File: config.mk
export PLATFORM = ihp-sg13g2
export DESIGN_NAME = alu_ctrl_sequencer
export DESIGN_NICKNAME = d
export VERILOG_FILES = /design/src/rtl/alu_ctrl_pkg.sv /design/src/rtl/alu_ctrl_decode.sv /design/src/rtl/alu_ctrl_sequencer.sv
export SDC_FILE = /design/constraint.sdc
export NUM_CORES = 1
export LEC_CHECK = 0
export ABC_AREA = 1
export BUFFER_PORTS_ARGS = -buffer_cell sg13g2_buf_1
export CAP_MARGIN = 20
export CORE_AREA = 20 20 117 120
export DETAILED_ROUTE_END_ITERATION = 10
export DIE_AREA = 0 0 137 140
export PLACE_DENSITY = 0.44
export SYNTH_ARGS = -nofsm -noshare
export SYNTH_HDL_FRONTEND = slang
export SYNTH_HIERARCHICAL = 1
export SYNTH_SLANG_ARGS = --single-unit
File: constraint.sdc
create_clock -name clk -period 3.15 [get_ports clk]
set_clock_uncertainty 0.1 [all_clocks]
set_input_delay 0.4725 -clock clk [delete_from_list [all_inputs] [get_ports clk]]
set_output_delay 0.4725 -clock clk [all_outputs]
set_load 0.02 [all_outputs]
File: src/rtl/alu_ctrl_pkg.sv
// Shared constants for the ALU control sequencer: operation codes, aluOp/funct/opcode
// encodings, FSM states and the latency-counter width helper.
package alu_ctrl_pkg;

  localparam logic [31:0] OP_SLL     = 32'd0;
  localparam logic [31:0] OP_SRL     = 32'd1;
  localparam logic [31:0] OP_SRA     = 32'd2;
  localparam logic [31:0] OP_ADD     = 32'd3;
  localparam logic [31:0] OP_SUB     = 32'd4;
  localparam logic [31:0] OP_AND     = 32'd5;
  localparam logic [31:0] OP_OR      = 32'd6;
  localparam logic [31:0] OP_XOR     = 32'd7;
  localparam logic [31:0] OP_NOR     = 32'd8;
  localparam logic [31:0] OP_SLT     = 32'd9;
  localparam logic [31:0] OP_MULT    = 32'd10;
  localparam logic [31:0] OP_DIV     = 32'd11;
  localparam logic [31:0] OP_SLTU    = 32'd12;
  localparam logic [31:0] OP_LUI     = 32'd13;
  localparam logic [31:0] OP_INVALID = 32'hFFFF_FFFF;

  localparam logic [1:0] ALUOP_MEM    = 2'b00;
  localparam logic [1:0] ALUOP_BRANCH = 2'b01;
  localparam logic [1:0] ALUOP_RTYPE  = 2'b10;
  localparam logic [1:0] ALUOP_IMM    = 2'b11;

  localparam logic [5:0] FN_SLL   = 6'b000000;
  localparam logic [5:0] FN_SLLV  = 6'b000100;
  localparam logic [5:0] FN_SRL   = 6'b000010;
  localparam logic [5:0] FN_SRLV  = 6'b000110;
  localparam logic [5:0] FN_SRA   = 6'b000011;
  localparam logic [5:0] FN_SRAV  = 6'b000111;
  localparam logic [5:0] FN_MULT  = 6'b011000;
  localparam logic [5:0] FN_MULTU = 6'b011001;
  localparam logic [5:0] FN_DIV   = 6'b011010;
  localparam logic [5:0] FN_DIVU  = 6'b011011;
  localparam logic [5:0] FN_ADD   = 6'b100000;
  localparam logic [5:0] FN_ADDU  = 6'b100001;
  localparam logic [5:0] FN_SUB   = 6'b100010;
  localparam logic [5:0] FN_SUBU  = 6'b100011;
  localparam logic [5:0] FN_AND   = 6'b100100;
  localparam logic [5:0] FN_OR    = 6'b100101;
  localparam logic [5:0] FN_XOR   = 6'b100110;
  localparam logic [5:0] FN_NOR   = 6'b100111;
  localparam logic [5:0] FN_SLT   = 6'b101010;
  localparam logic [5:0] FN_SLTU  = 6'b101011;

  localparam logic [5:0] OPC_ADDI  = 6'b001000;
  localparam logic [5:0] OPC_ADDIU = 6'b001001;
  localparam logic [5:0] OPC_SLTI  = 6'b001010;
  localparam logic [5:0] OPC_SLTIU = 6'b001011;
  localparam logic [5:0] OPC_ANDI  = 6'b001100;
  localparam logic [5:0] OPC_ORI   = 6'b001101;
  localparam logic [5:0] OPC_XORI  = 6'b001110;
  localparam logic [5:0] OPC_LUI   = 6'b001111;

  typedef enum logic [1:0] {
    ST_IDLE  = 2'd0,
    ST_BUSY  = 2'd1,
    ST_VALID = 2'd2
  } state_t;

  // Counter must hold the longest latency, so size it from the larger of the two.
  function automatic int cntWidth(int multCycles, int divCycles);
    int longest;
    longest = (multCycles > divCycles) ? multCycles : divCycles;
    return $clog2(longest) + 1;
  endfunction

endpackage

File: src/rtl/alu_ctrl_decode.sv
// Combinational decode of (aluOp, funct, opcode) into operation code, illegal flag and latency.
// DIV/DIVU decode only when ALU_CTRL_DIV_EN is defined; otherwise they are illegal.
module alu_ctrl_decode
  import alu_ctrl_pkg::*;
#(
  parameter int OP_W        = 4,
  parameter int MULT_CYCLES = 4,
  parameter int DIV_CYCLES  = 32,
  localparam int CNT_W      = cntWidth(MULT_CYCLES, DIV_CYCLES)
) (
  input  logic [1:0]       i_aluOp,
  input  logic [5:0]       i_functCode,
  input  logic [5:0]       i_opCode,
  output logic [OP_W-1:0]  o_code,
  output logic             o_illegal,
  output logic             o_multiCycle,
  output logic [CNT_W-1:0] o_cycles
);

  logic [31:0]      w_op;
  logic [CNT_W-1:0] w_cycles;

  always_comb begin
    w_op     = OP_INVALID;
    w_cycles = CNT_W'(1);
    case (i_aluOp)
      ALUOP_MEM:    w_op = OP_ADD;
      ALUOP_BRANCH: w_op = OP_SUB;
      ALUOP_RTYPE: begin
        case (i_functCode)
          FN_SLL, FN_SLLV:  w_op = OP_SLL;
          FN_SRL, FN_SRLV:  w_op = OP_SRL;
          FN_SRA, FN_SRAV:  w_op = OP_SRA;
          FN_ADD, FN_ADDU:  w_op = OP_ADD;
          FN_SUB, FN_SUBU:  w_op = OP_SUB;
          FN_AND:           w_op = OP_AND;
          FN_OR:            w_op = OP_OR;
          FN_XOR:           w_op = OP_XOR;
          FN_NOR:           w_op = OP_NOR;
          FN_SLT:           w_op = OP_SLT;
          FN_SLTU:          w_op = OP_SLTU;
          FN_MULT, FN_MULTU: begin
            w_op     = OP_MULT;
            w_cycles = CNT_W'(MULT_CYCLES);
          end
`ifdef ALU_CTRL_DIV_EN
          FN_DIV, FN_DIVU: begin
            w_op     = OP_DIV;
            w_cycles = CNT_W'(DIV_CYCLES);
          end
`else
          FN_DIV, FN_DIVU:  w_op = OP_INVALID;
`endif
          default:          w_op = OP_INVALID;
        endcase
      end
      ALUOP_IMM: begin
        case (i_opCode)
          OPC_ADDI, OPC_ADDIU: w_op = OP_ADD;
          OPC_ANDI:            w_op = OP_AND;
          OPC_ORI:             w_op = OP_OR;
          OPC_XORI:            w_op = OP_XOR;
          OPC_SLTI:            w_op = OP_SLT;
          OPC_SLTIU:           w_op = OP_SLTU;
          OPC_LUI:             w_op = OP_LUI;
          default:             w_op = OP_INVALID;
        endcase
      end
      default: w_op = OP_INVALID;
    endcase
  end

  // Illegal codes stay at latency 1, so only a legal multi-cycle op can start BUSY.
  assign o_illegal    = (w_op == OP_INVALID);
  assign o_code       = o_illegal ? '1 : OP_W'(w_op);
  assign o_cycles     = w_cycles;
  assign o_multiCycle = (w_cycles > CNT_W'(1));

endmodule

File: src/rtl/alu_ctrl_sequencer.sv
// Registered, valid/ready-handshaked ALU control with multi-cycle MULT (and DIV when
// ALU_CTRL_DIV_EN is defined), upstream stall via busy, and a pipeline flush.
module alu_ctrl_sequencer
  import alu_ctrl_pkg::*;
#(
  parameter int OP_W        = 4,
  parameter int MULT_CYCLES = 4,
  parameter int DIV_CYCLES  = 32
) (
  input  logic            clk,
  input  logic            reset,
  input  logic            inValid,
  output logic            inReady,
  input  logic [1:0]      aluOp,
  input  logic [5:0]      functCode,
  input  logic [5:0]      opCode,
  input  logic            flush,
  output logic            outValid,
  input  logic            outReady,
  output logic [OP_W-1:0] aluOperation,
  output logic            busy,
  output logic            illegal
);

  localparam int CNT_W = cntWidth(MULT_CYCLES, DIV_CYCLES);

  state_t           r_state;
  logic [CNT_W-1:0] r_cnt;
  logic [OP_W-1:0]  r_op;
  logic             r_illegal;
  logic             r_outValid;
  logic             r_busy;

  logic [OP_W-1:0]  w_code;
  logic             w_illegal;
  logic             w_multiCycle;
  logic [CNT_W-1:0] w_cycles;
  logic             w_accept;

  alu_ctrl_decode #(
    .OP_W        (OP_W),
    .MULT_CYCLES (MULT_CYCLES),
    .DIV_CYCLES  (DIV_CYCLES)
  ) u_decode (
    .i_aluOp      (aluOp),
    .i_functCode  (functCode),
    .i_opCode     (opCode),
    .o_code       (w_code),
    .o_illegal    (w_illegal),
    .o_multiCycle (w_multiCycle),
    .o_cycles     (w_cycles)
  );

  // VALID accepts back-to-back only when the held result is consumed this cycle.
  assign inReady  = !flush && ((r_state == ST_IDLE) || ((r_state == ST_VALID) && outReady));
  assign w_accept = inValid && inReady;

  always_ff @(posedge clk) begin
    if (reset) begin
      r_state    <= ST_IDLE;
      r_cnt      <= '0;
      r_op       <= '1;
      r_illegal  <= 1'b0;
      r_outValid <= 1'b0;
      r_busy     <= 1'b0;
    end else if (flush) begin
      r_state    <= ST_IDLE;
      r_cnt      <= '0;
      r_outValid <= 1'b0;
      r_busy     <= 1'b0;
    end else if (w_accept) begin
      r_op      <= w_code;
      r_illegal <= w_illegal;
      if (w_multiCycle) begin
        r_state    <= ST_BUSY;
        r_cnt      <= w_cycles - CNT_W'(1);
        r_outValid <= 1'b0;
        r_busy     <= 1'b1;
      end else begin
        r_state    <= ST_VALID;
        r_cnt      <= '0;
        r_outValid <= 1'b1;
        r_busy     <= 1'b0;
      end
    end else begin
      case (r_state)
        ST_BUSY: begin
          r_cnt <= r_cnt - CNT_W'(1);
          if (r_cnt == CNT_W'(1)) begin
            r_state    <= ST_VALID;
            r_outValid <= 1'b1;
            r_busy     <= 1'b0;
          end
        end
        ST_VALID: begin
          if (outReady) begin
            r_state    <= ST_IDLE;
            r_outValid <= 1'b0;
          end
        end
        default: begin
          r_state    <= ST_IDLE;
          r_outValid <= 1'b0;
          r_busy     <= 1'b0;
        end
      endcase
    end
  end

  assign aluOperation = r_op;
  assign illegal      = r_illegal;
  assign outValid     = r_outValid;
  assign busy         = r_busy;

endmodule

# == Word-level counts from Yosys, hierarchy flattened ==
# Memory sizes are Yosys's and may differ from the RTL's.
# Cells that the tools add are included.
# word_totals
in_bits,19
output_inout_bits,8
latch_bits,0
regBits,15
wordCells,81
ram_bits,0
n_memories,1
romBits,512
# memory_table
name,words,word_bits,read_ports,rd_clocked_by_memory_dff,wr,line,text
(name not given),16,32,1,0,0,alu_ctrl_decode.sv:58,case (i_opCode)
# classes
n_mux,23
div,0
n_bitwise,1
add_sub_neg,2
reduce_logical,20
mul,0
eq_ne,27
n_shift,0
order_cmp,1
# op_table
cell,count
$pmux W32 S12,1
$pmux W32 S4,1
$eq A6 B6 Y1 const B,10
$eq A32 B32 Y1 const B,1
$mux W32,1
$mux W6,4
$eq A6 B3 Y1 const B,3
$reduce_or A2 Y1,7
$eq A6 B2 Y1 const B,2
$eq A6 B5 Y1 const B,2
$sub A6 B1 Y6 const B,2
$mux W2,4
$mux W1,7
$eq A2 B2 Y1 const B,3
$eq A6 B1 Y1 const B,1
$gt A6 B1 Y1 const B,1
$logic_not A2 Y1,3
$logic_not A6 Y1,1
$ne A3 B3 Y1 const B,2
$reduce_and A2 Y1,3
$eq A2 B1 Y1 const B,2
$mux W4,1
$pmux W1 S2,2
$pmux W2 S2,1
7 further kinds,9

# == Longest topological paths before layout ==
# Gate-level depths: netlist (run 1).
# logic_depth
word_depth,7
mapped_depth,12
ltp_nobuf,12

# == Modules after synthesis ==
# The synthesis (run 1) kept the hierarchy.
# by_module_without_submodules
mod,seq_area_each_um2,area_each_um2,cells_each,instances
alu_ctrl_sequencer,685.8,1584.0,120,1
alu_ctrl_decode,0.0,716.7,93,1

# == Worst setup path before layout (run 1) ==
# OpenSTA, ideal clock, no wires.
# synth_path
path_kind,input to register
start,in functCode[3]
end,reg r_cnt[3]
setup_time_ns,0.121
arrival_ns,1.272
required_ns,2.929
stages,10
setup_slack_ns,1.657
n_path_buf,0
path_cell_list,inv_1 > nor2_1 > nand3_1 > nor2_1 > inv_1 > nor3_1 > nand2_1 > a21oi_2 > nor2_1 > nor2_1
# synth_via
elab_chain_cells,7
elab_cells_between_ends,9
cone_classes,add/sub: 1; order compare: 1; eq/ne: 2; mux: 4; reduce/logical: 1
# synth_rtl
element,line,text
"start, declared",alu_ctrl_sequencer.sv:15,"input logic [5:0] functCode,"
$eq A6 B5 Y1,alu_ctrl_decode.sv:30,case (i_functCode)
$reduce_or A2 Y1 *,alu_ctrl_decode.sv:30,
$mux W3 *,alu_ctrl_decode.sv:30,
$mux W6 *,alu_ctrl_decode.sv:26,case (i_aluOp)
$gt A6 B1 Y1 *,alu_ctrl_decode.sv:77,assign o_multiCycle = (w_cycles > CNT_W'(1));
named net w_multiCycle,alu_ctrl_sequencer.sv:36,logic w_multiCycle;
$mux W6 *,alu_ctrl_sequencer.sv:74,if (w_multiCycle) begin
$mux W6 *,alu_ctrl_sequencer.sv:71,end else if (w_accept) begin
"end signal, assigned",alu_ctrl_sequencer.sv:76,r_cnt <= w_cycles - CNT_W'(1);
"end signal, assigned",alu_ctrl_sequencer.sv:88,r_cnt <= r_cnt - CNT_W'(1);
"end, declared",alu_ctrl_sequencer.sv:28,logic [CNT_W-1:0] r_cnt;
# Mark *: on every way through the listed nets, which the timed path passes. The rest lies on a longest branch.
# A chain may end at the register's enable or synchronous reset.

# == Final worst setup path (run 1) ==
# Same ends and word-level chain as after synthesis.

==> flow_metrics.tcl, run 1 <==
set metrics [dict create \
    grt_max_degree 9 \
    rows 25 \
    critPathRequiredTime_ns 3.11 \
    crit_start "functCode[3]" \
    dp_slack_ns 1.271 \
    synth_flop_cell "dfrbpq_1" \
    max_freq_ghz 0.6014 \
    critPathKind "input port to flip-flop" \
    status "finished, final reports clean" \
    synthToLayoutAreaGrowth_pct 12.62 \
    period_share_pct 52.79 \
    io_buffers 26 \
    switching_share_pct 21.01 \
    rsz0062_at_grt "no" \
    taps 0 \
    arrival_ns 1.63 \
    ys_warn_count 4 \
    multi_input_area_sq_mm 0.001334 \
    worstSetupStartpointType "input port" \
    reg2reg_from "r_state[0]" \
    p_seq_share_pct 64.7 \
    grtUsageTotal_pct 3.202 \
    clock_path_buffers 2 \
    pin_count 27 \
    detailroute.via_count 1274 \
    via_per_inst 5.056 \
    synth.distinct_cells 25 \
    p_int_w 0.0002994 \
    grt_pass1_wl_um 7243 \
    gp_routability_congestion 0.5099 \
    postSynthAreaPerCell_sq_um 10.80 \
    clkPwrFrac_pct 19.2 \
    hold_violations 0 \
    p_switching_w 0.00007975 \
    power.leakage_nw 407.6 \
    powerDensity_mw_per_mm2 146.5 \
    first_pass_iters 4 \
    period_needed_ns 1.663 \
    setup_viol 0 \
    grt_overflow 0 \
    post-cts-setup-buffers 0 \
    num-nets-final 273 \
    antenna_found_initial 0 \
    hold_start "aluOperation[3]" \
    drv_fanout 0 \
    cts_root_buf "buf_4" \
    cap_violations 0 \
    drtAntennaViolNets 0 \
    ys_ff_latch 14 \
    die_w_um 137 \
    cts_hold_buffers 0 \
    slew_headroom_pct 85.03 \
    avgRoutedWirePerCell_um 16.90 \
    die_y_um 140 \
    power_frac_comb_pct 16.0 \
    holdCritPathClass "flip-flop to flip-flop" \
    diodes 0 \
    initial_utilization_pct 25.23 \
    clock-sinks 14 \
    wirelength_um 4258 \
    fillers 665 \
    ys_seq_area_share_pct 29.81 \
    drive_above_1_share_pct 7.143 \
    cts_buffers 3 \
    core_sq_mm 0.009117 \
    dp_hpwl_um 3661 \
    dieArea_sq_mm 0.01918 \
    htreeDepth 1 \
    fin_setup_tns_ns 0 \
    tightestPinTransition_ns 0.3753 \
    final_common_cell "nand2_1" \
    insertion_delay_ns 0.18 \
    grt_pass1_vias 1290 \
    seq_area_sq_um 685.8 \
    crit_fanout 5 \
    peakVddDrop_mv 1.875 \
    synth_cells 213 \
    initialDrtViolationCount 36 \
    clk_pin_slew_ns 0.05 \
    maxSlewViolCount 0 \
    cts_resized 0 \
    synth_area_sq_mm 0.002301 \
    crit_path_end_kind "flip-flop" \
    cts_tree "done" \
    drcViolationCount 0 \
    setup_ws_ns 1.487 \
    mostFrequentLayoutCells "41 x nand2_1, 31 x inv_1, 31 x nor2_1" \
]
==> stage by stage <==
step | power (W) | hold WS [ns] | cell area (sq um) | utilization [%] | instances
floorplan | 0.0002921 | 0.2185 | 2417 | - | 229
global placement | 0.0003111 | 0.1909 | 2547 | 27.94 | 249
detailed placement | 0.0003099 | 0.1906 | 2547 | 27.94 | 249
CTS | 0.0003836 | 0.2059 | 2591 | 28.42 | 252
global route | 0.0003984 | 0.2218 | 2591 | 28.42 | 252
finish | 0.0003796 | 0.1988 | 2591 | 28.42 | 252
==> cell families (layout without fill, tap and decap cells) <==
kind of cell	count (synthesis)	count (layout)	synth area share, %
buffers and inverters	42	65	11.59
DFF	14	14	29.81
other	2	18	0.6309
AOI/OAI and AO/OA	37	37	15.22
xor gates and xnor gates	3	3	1.893
and+or+nand+nor	115	115	40.85
==> power groups by stage <==
| stage | clock network (W) | registers [W] | logic [W] |
|---|---|---|---|
| floorplan | 0 | 0.000251 | 0.0000409 |
| CTS | 0.0000769 | 0.000246 | 0.0000612 |
| global route | 0.0000828 | 0.000246 | 0.0000700 |
| finish | 0.0000729 | 0.000246 | 0.0000609 |
| global placement | 0 | 0.000249 | 0.0000619 |
| detailed placement | 0 | 0.000249 | 0.0000609 |
==> critical path, cell delays in order <==
cell     delay, ns
buf_1         0.09
inv_1         0.04
nor2_1        0.08
nand3_1       0.14
nor2_1        0.19
inv_1         0.14
nor3_1        0.19
nand2_1       0.12
a21oi_2       0.07
nor2_1        0.04
nor2_1        0.04
==> sequential cells by signal (all words and copies together), names as in the netlist <==
name,cells
aluOperation,4
busy,1
illegal,1
outValid,1
r_cnt,6
r_state,1
==> Yosys cell counts, drive strengths merged (2+ instances only) <==
library cell / number / area (sq um)
a21oi: 20 / 192.3
and2: 2 / 18.14
buf: 7 / 65.32
dfrbpq: 14 / 685.8
inv: 35 / 201.4
nand2: 45 / 341.1
nand2b: 2 / 18.14
nand3: 19 / 172.4
nand4: 3 / 32.66
nor2: 35 / 268.5
nor2b: 3 / 27.22
nor3: 6 / 61.69
o21ai: 16 / 145.2
xnor2: 2 / 29.03
==> layer usage <==
layer / vias to the layer above / wire length, um / track usage [%]
Metal2: 526 / 2323 / 8.079
Metal5: - / 0 / 0
Metal4: 0 / 59 / 0
Metal1: 740 / - / -
Metal3: 8 / 1875 / 5.124
==> path summary, 6_finish.rpt <==
path	end	slack, ns	cells past startpoint
worst max-delay path	r_cnt[3]	1.49	11
worst min register to register	aluOperation[3]	0.20	2
worst max register to register	aluOperation[0]	1.82	6
worst min-delay path	aluOperation[3]	0.20	2
==> cell type report <==
type | instances | share of cell area (%)
Sequential cell | 14 | 26.47
Timing Repair Buffer | 27 | 7.563
Tie cell | 18 | 5.042
Clock buffer | 3 | 1.681
Multi-Input combinational cell | 155 | 51.47
Inverter | 35 | 7.773
Power figures use the tool's default switching activity.
==> inputs of run 2 (changes only) <==
--- a/config.mk
+++ b/config.mk
@@ -5,13 +5,13 @@
 export SDC_FILE = /design/constraint.sdc
 export NUM_CORES = 1
 export LEC_CHECK = 0
-export ABC_AREA = 1
+export ABC_AREA = 0
 export BUFFER_PORTS_ARGS = -buffer_cell sg13g2_buf_1
 export CAP_MARGIN = 20
-export CORE_AREA = 20 20 117 120
+export CORE_AREA = 20 20 115 118
 export DETAILED_ROUTE_END_ITERATION = 10
-export DIE_AREA = 0 0 137 140
-export PLACE_DENSITY = 0.44
+export DIE_AREA = 0 0 135 138
+export PLACE_DENSITY = 0.46
 export SYNTH_ARGS = -nofsm -noshare
 export SYNTH_HDL_FRONTEND = slang
 export SYNTH_HIERARCHICAL = 1
==> constraint.sdc (replaced) <==
create_clock -name clk -period 1.4 [get_ports clk]
set_clock_uncertainty 0.1 [all_clocks]
set_input_delay 0.21 -clock clk [delete_from_list [all_inputs] [get_ports clk]]
set_output_delay 0.21 -clock clk [all_outputs]
set_load 0.02 [all_outputs]
==> flow_metrics.tcl, run 2 <==
set metrics [dict create \
    status "finished, final reports clean" \
    ys_seq_area_share_pct 31.06 \
    cts_tree "done" \
    max_freq_ghz 0.7904 \
    reg2reg_from "outValid" \
    via_per_inst 5.326 \
    taps 0 \
    yosys.area.top_type "dfrbpq_1" \
    postSynthAreaPerCell_sq_um 13.72 \
    wirelength_um 4306 \
    rows 25 \
    clock-sinks 14 \
    worstSetupStartpointType "input port" \
    finalCoreUtilization_pct 29.73 \
    pin_count 27 \
    htreeDepth 1 \
    avgRoutedWirePerCell_um 19.22 \
    holdCritPathClass "input port to flip-flop" \
    mostFrequentLayoutCells "49 x buf_1, 14 x dfrbpq_1, 14 x tiehi" \
    powerDensity_mw_per_mm2 316.5 \
    synth.distinct_cells 36 \
    grt_pass1_wl_um 7286 \
    core_sq_mm 0.008936 \
    synth_flop_cell "dfrbpq_1" \
    io_buffers 26 \
    diodes 0 \
    insertion_delay_ns 0.18 \
    worstSetupEndpoint "r_cnt[2]" \
    p_int_w 0.0006743 \
    grtUsageTotal_pct 3.336 \
    dr.max_layer_used "Metal4" \
    cts_root_buf "buf_4" \
    cts_buffers 3 \
    yosys-top-cells-count "14 x dfrbpq_1, 13 x o21ai_1, 12 x nand2_1" \
    critPathRequiredTime_ns 1.35 \
    r2r-end "aluOperation[1]" \
    num-nets-final 245 \
    regMostFlops "r_cnt" \
    drtAntennaViolNets 0 \
    initialDrtViolationCount 58 \
    critPathKind "input port to flip-flop" \
    grt_max_degree 9 \
    wl_metal3_um 2070 \
    ys_warn_count 4 \
    synth_top_area_share_pct 31.06 \
    peakVddDrop_mv 2.185 \
    slew_headroom_pct 90.80 \
    maxSlewViolCount 0 \
    die_w_um 135 \
    largest_reg_flops 6 \
    synth_most_common_cell "dfrbpq_1" \
    power.leakage_nw 395.6 \
    initial_utilization_pct 24.71 \
    synth-compound-area-share_pct 13.47 \
    antenna_found_initial 0 \
    synth.area.mux_share_pct 4.109 \
    gp_routability_congestion 0.5049 \
    hold_violations 0 \
    ys_ff_latch 14 \
    first_pass_iters 4 \
    synth_xor_area_share_pct 7.231 \
    synth_area_leaders "dfrbpq_1 31%, o21ai_1 5.3%, xnor2_1 4.6%" \
    period_needed_ns 1.265 \
    dieArea_sq_mm 0.01863 \
    die_y_um 138 \
    crit_path_end_kind "flip-flop" \
    rsz0062_at_grt "no" \
    drcViolationCount 0 \
    clk_pin_slew_ns 0.05 \
    p_switching_w 0.0001661 \
    period_share_pct 90.37 \
    synth-simple-area-share_pct 35.17 \
    final_common_cell "buf_1" \
    drive_above_1_share_pct 8.482 \
    drv_fanout 0 \
    rr_worst_depth 5 \
    instances_no_fill 224 \
    dp_cells 221 \
    arrival_ns 1.22 \
    clock_path_buffers 2 \
    clkPwrFrac_pct 19.7 \
    cap_violations 0 \
    setup_viol 0 \
    p_seq_share_pct 64.0 \
    synth_area_sq_mm 0.002208 \
    synthToLayoutAreaGrowth_pct 20.30 \
    synth_cells 161 \
    power_frac_comb_pct 16.2 \
    crit_start "aluOp[1]" \
    crit_fanout 5 \
    synth_comb_area_leader "simple AND/OR/NAND/NOR gates" \
    detailroute.via_count 1193 \
    tightestPinTransition_ns 0.2307 \
    dp_hpwl_um 3671 \
    grt_pass1_vias 1306 \
    switching_share_pct 19.75 \
    wl_metal2_um 2212 \
    rrSetupSlack_ns 0.25 \
    wl_metal4_um 23 \
    grt_overflow 0 \
]
==> run 2: power groups by stage <==
| stage | registers, W | clock network (W) | logic, W |
|---|---|---|---|
| final | 0.000538 | 0.000166 | 0.000136 |
| after global routing | 0.000538 | 0.000189 | 0.000153 |
| after CTS | 0.000538 | 0.000173 | 0.000137 |
| after detailed placement | 0.000546 | 0 | 0.000136 |
| after global placement | 0.000546 | 0 | 0.000138 |
| after floorplan | 0.000549 | 0 | 0.0000886 |
==> run 2: timing repair <==
item                       4_1_cts  5_1_grt
hold buffers                     0        0
resized for setup                0        1
setup endpoints to repair        0        1
setup buffers                    0        0
==> run 2: logic make-up (layout without fill, tap and decap cells) <==
family | after synthesis | count (layout)
buffers and inverters | 19 | 66
multiplexers | 5 | 5
flip-flops | 14 | 14
AO/OA/AOI/OAI | 30 | 30
other | 2 | 18
XOR/XNOR | 11 | 11
AND/OR/NAND/NOR | 80 | 80
==> run 2: stage by stage <==
| stage | hold slack [ns] | instance area [sq um] | setup slack (ns) | setup TNS [ns] | total power, W |
|---|---|---|---|---|---|
| floorplan | 0.1627 | 2324 | 0.008223 | 0 | 0.0006377 |
| global placement | 0.1837 | 2602 | -0.02867 | -0.02867 | 0.0006842 |
| detailed placement | 0.1943 | 2602 | -0.03700 | -0.04328 | 0.0006824 |
| CTS | 0.1410 | 2645 | 0.1515 | 0 | 0.0008484 |
| global route | 0.1525 | 2656 | 0.03732 | 0 | 0.0008800 |
| finish | 0.1400 | 2656 | 0.1348 | 0 | 0.0008408 |
==> run 2: worst max-delay path, stage by stage <==
cell and delay [ns]:
buf_1 0.06, inv_1 0.04, nor2_1 0.10, nand4_1 0.21
buf_2 0.15, inv_1 0.08, buf_2 0.11, o21ai_1 0.05
nand2b_1 0.05, nand3_1 0.08, a21oi_1 0.09
==> run 2: how the worst min path moves through the flow <==
stage          startpoint      end  cells past startpoint
2_1_floorplan       reset  illegal                      1
3_3_place_gp         busy     busy                      2
3_5_place_dp         busy     busy                      2
4_1_cts             reset  illegal                      2
5_1_grt             reset  illegal                      2
6_report            reset  illegal                      2
==> run 2: area by class of cell <==
cell class | count | area, sq um
Inverter | 10 | 54.43
Fill cell | 639 | 6280
Clock buffer | 3 | 43.55
Sequential cell | 14 | 685.8
Timing Repair Buffer | 53 | 406.4
Multi-Input combinational cell | 126 | 1335
Tie cell | 18 | 130.6
==> run 2: metal layers <==
metal,global-route usage [%],vias to the layer above
Metal4,0,0
Metal3,5.700,12
Metal2,7.846,510
Metal5,0,-
Metal1,-,671
==> inputs of run 3 (changes only) <==
--- a/config.mk
+++ b/config.mk
@@ -11,7 +11,7 @@
 export CORE_AREA = 20 20 115 118
 export DETAILED_ROUTE_END_ITERATION = 10
 export DIE_AREA = 0 0 135 138
-export PLACE_DENSITY = 0.46
+export PLACE_DENSITY_LB_ADDON = 0.25
 export SYNTH_ARGS = -nofsm -noshare
 export SYNTH_HDL_FRONTEND = slang
 export SYNTH_HIERARCHICAL = 1
==> flow_metrics.tcl, run 3 (synthesis gave the netlist of run 2 again) <==
set metrics [dict create \
    status "finished, final reports clean" \
    crit_fanout 2 \
    total_power_w 0.0008299 \
    dieArea_sq_mm 0.01863 \
    num-nets-final 240 \
    pin_count 27 \
    tightestPinTransition_ns 0.2550 \
    power.leakage_nw 396.7 \
    taps 0 \
    initialDrtViolationCount 19 \
    gp_routability_congestion 0.5075 \
    worstSetupStartpointType "input port" \
    rows 25 \
    wl_metal4_um 30 \
    max_freq_ghz 0.7922 \
    clock_path_buffers 2 \
    max_stage_delay_ns 0.25 \
    wirelength_um 4250 \
    wl_metal3_um 1985 \
    grt_max_degree 9 \
    period_share_pct 90.16 \
    drtAntennaViolNets 0 \
    powerDensity_mw_per_mm2 320.3 \
    synthToLayoutAreaGrowth_pct 17.34 \
    maxSlewViolCount 0 \
    insertion_delay_ns 0.17 \
    dpl_cell_area_sq_mm 0.002547 \
    drv_fanout 0 \
    detailroute.via_count 1168 \
    fin_setup_tns_ns 0 \
    core_sq_mm 0.008936 \
    crit_top_cell "nand4_1" \
    dp_hpwl_um 3637 \
    clock-sinks 14 \
    holdCritPathClass "input port to flip-flop" \
    rrSetupSlack_ns 0.21 \
    first_pass_iters 4 \
    regMostFlops "r_cnt" \
    grt_pass1_vias 1234 \
    cap_violations 0 \
    mostFrequentLayoutCells "46 x buf_1, 14 x dfrbpq_1, 14 x tiehi" \
    cts_resized 0 \
    grt_pass1_wl_um 7020 \
    grtUsageTotal_pct 3.243 \
    diodes 0 \
    rr_worst_depth 5 \
    die_y_um 138 \
    rsz0062_at_grt "no" \
    cts_hold_buffers 0 \
    hold_violations 0 \
    clk_pin_slew_ns 0.05 \
    arrival_ns 1.21 \
    avgRoutedWirePerCell_um 19.41 \
    grt_overflow 0 \
    path_cells "buf_1 -> inv_1 -> nor2_1 -> nand4_1 -> nor4_1 -> nand2_1 -> xnor2_1 -> nand4_1 -> o21ai_1" \
    holdWs_ns 0.1536 \
    antenna_found_initial 0 \
    slowest_stage "nor4_1" \
    wl_metal2_um 2234 \
    cts_buffers 3 \
    slew_headroom_pct 89.83 \
    dp_slack_ns -0.04262 \
    peakVddDrop_mv 3.861 \
    cts_root_buf "buf_4" \
    hold_depth 2 \
    post-cts-setup-buffers 0 \
    via_per_inst 5.333 \
    critPathKind "input port to flip-flop" \
    critPathRequiredTime_ns 1.35 \
    final_cell_area_sq_mm 0.002591 \
    cts_tree "done" \
    setup_viol 0 \
    largest_reg_flops 6 \
    fillers 644 \
    crit_path_end_kind "flip-flop" \
    drcViolationCount 0 \
    htreeDepth 1 \
    final_common_cell "buf_1" \
    drive_above_1_share_pct 7.306 \
    period_needed_ns 1.262 \
    io_buffers 26 \
    initial_utilization_pct 24.71 \
    setup_ws_ns 0.1377 \
    die_w_um 135 \
]
[run 3: cell count changes in the layout (fill, tap and decap cells not counted), sizes merged]
cell	previous run	this run
buf	56	51
[run 3: layer usage]
layer | up-vias | part of all wire, % | track usage, %
Metal5 | - | 0 | 0
Metal4 | 0 | 0.71 | 0
Metal3 | 3 | 47 | 5.314
Metal2 | 506 | 53 | 7.920
Metal1 | 659 | - | -
[run 3: layout make-up]
| type | count | area, sq um | share of cell area, % |
|---|---|---|---|
| timing repair buffer | 48 | 352.0 | 13.59 |
| multi-input combinational | 126 | 1325 | 51.12 |
| tie | 18 | 130.6 | 5.042 |
| sequential | 14 | 685.8 | 26.47 |
| inverter | 10 | 54.43 | 2.101 |
| clock buffer | 3 | 43.55 | 1.681 |
[run 3: power by group]
| group | internal (W) | switching (W) | total, W |
|---|---|---|---|
| logic | 0.0000567 | 0.0000757 | 0.000132 |
| registers | 0.000535 | 0.00000327 | 0.000539 |
| clock network | 0.0000791 | 0.0000793 | 0.000159 |
[run 3: metrics by stage]
stage	util [%]	std cells
floorplan	-	177
global placement	28.51	216
detailed placement	28.51	216
CTS	28.99	219
global route	28.99	219
finish	28.99	219
[run 3: path summary, 6_finish.rpt]
check	startpoint	end
worst max-delay path	aluOp[1]	r_cnt[5]
worst min-delay path	reset	illegal
worst max register to register	outValid	aluOperation[1]
worst min register to register	busy	busy
[run 3: worst max-delay path: cells and delay by family]
family                 cells  cell delay (ns)
AND/OR/NAND/NOR            5             0.76
buffers and inverters      2             0.10
XOR/XNOR                   1             0.08
AO/OA/AOI/OAI              1             0.06
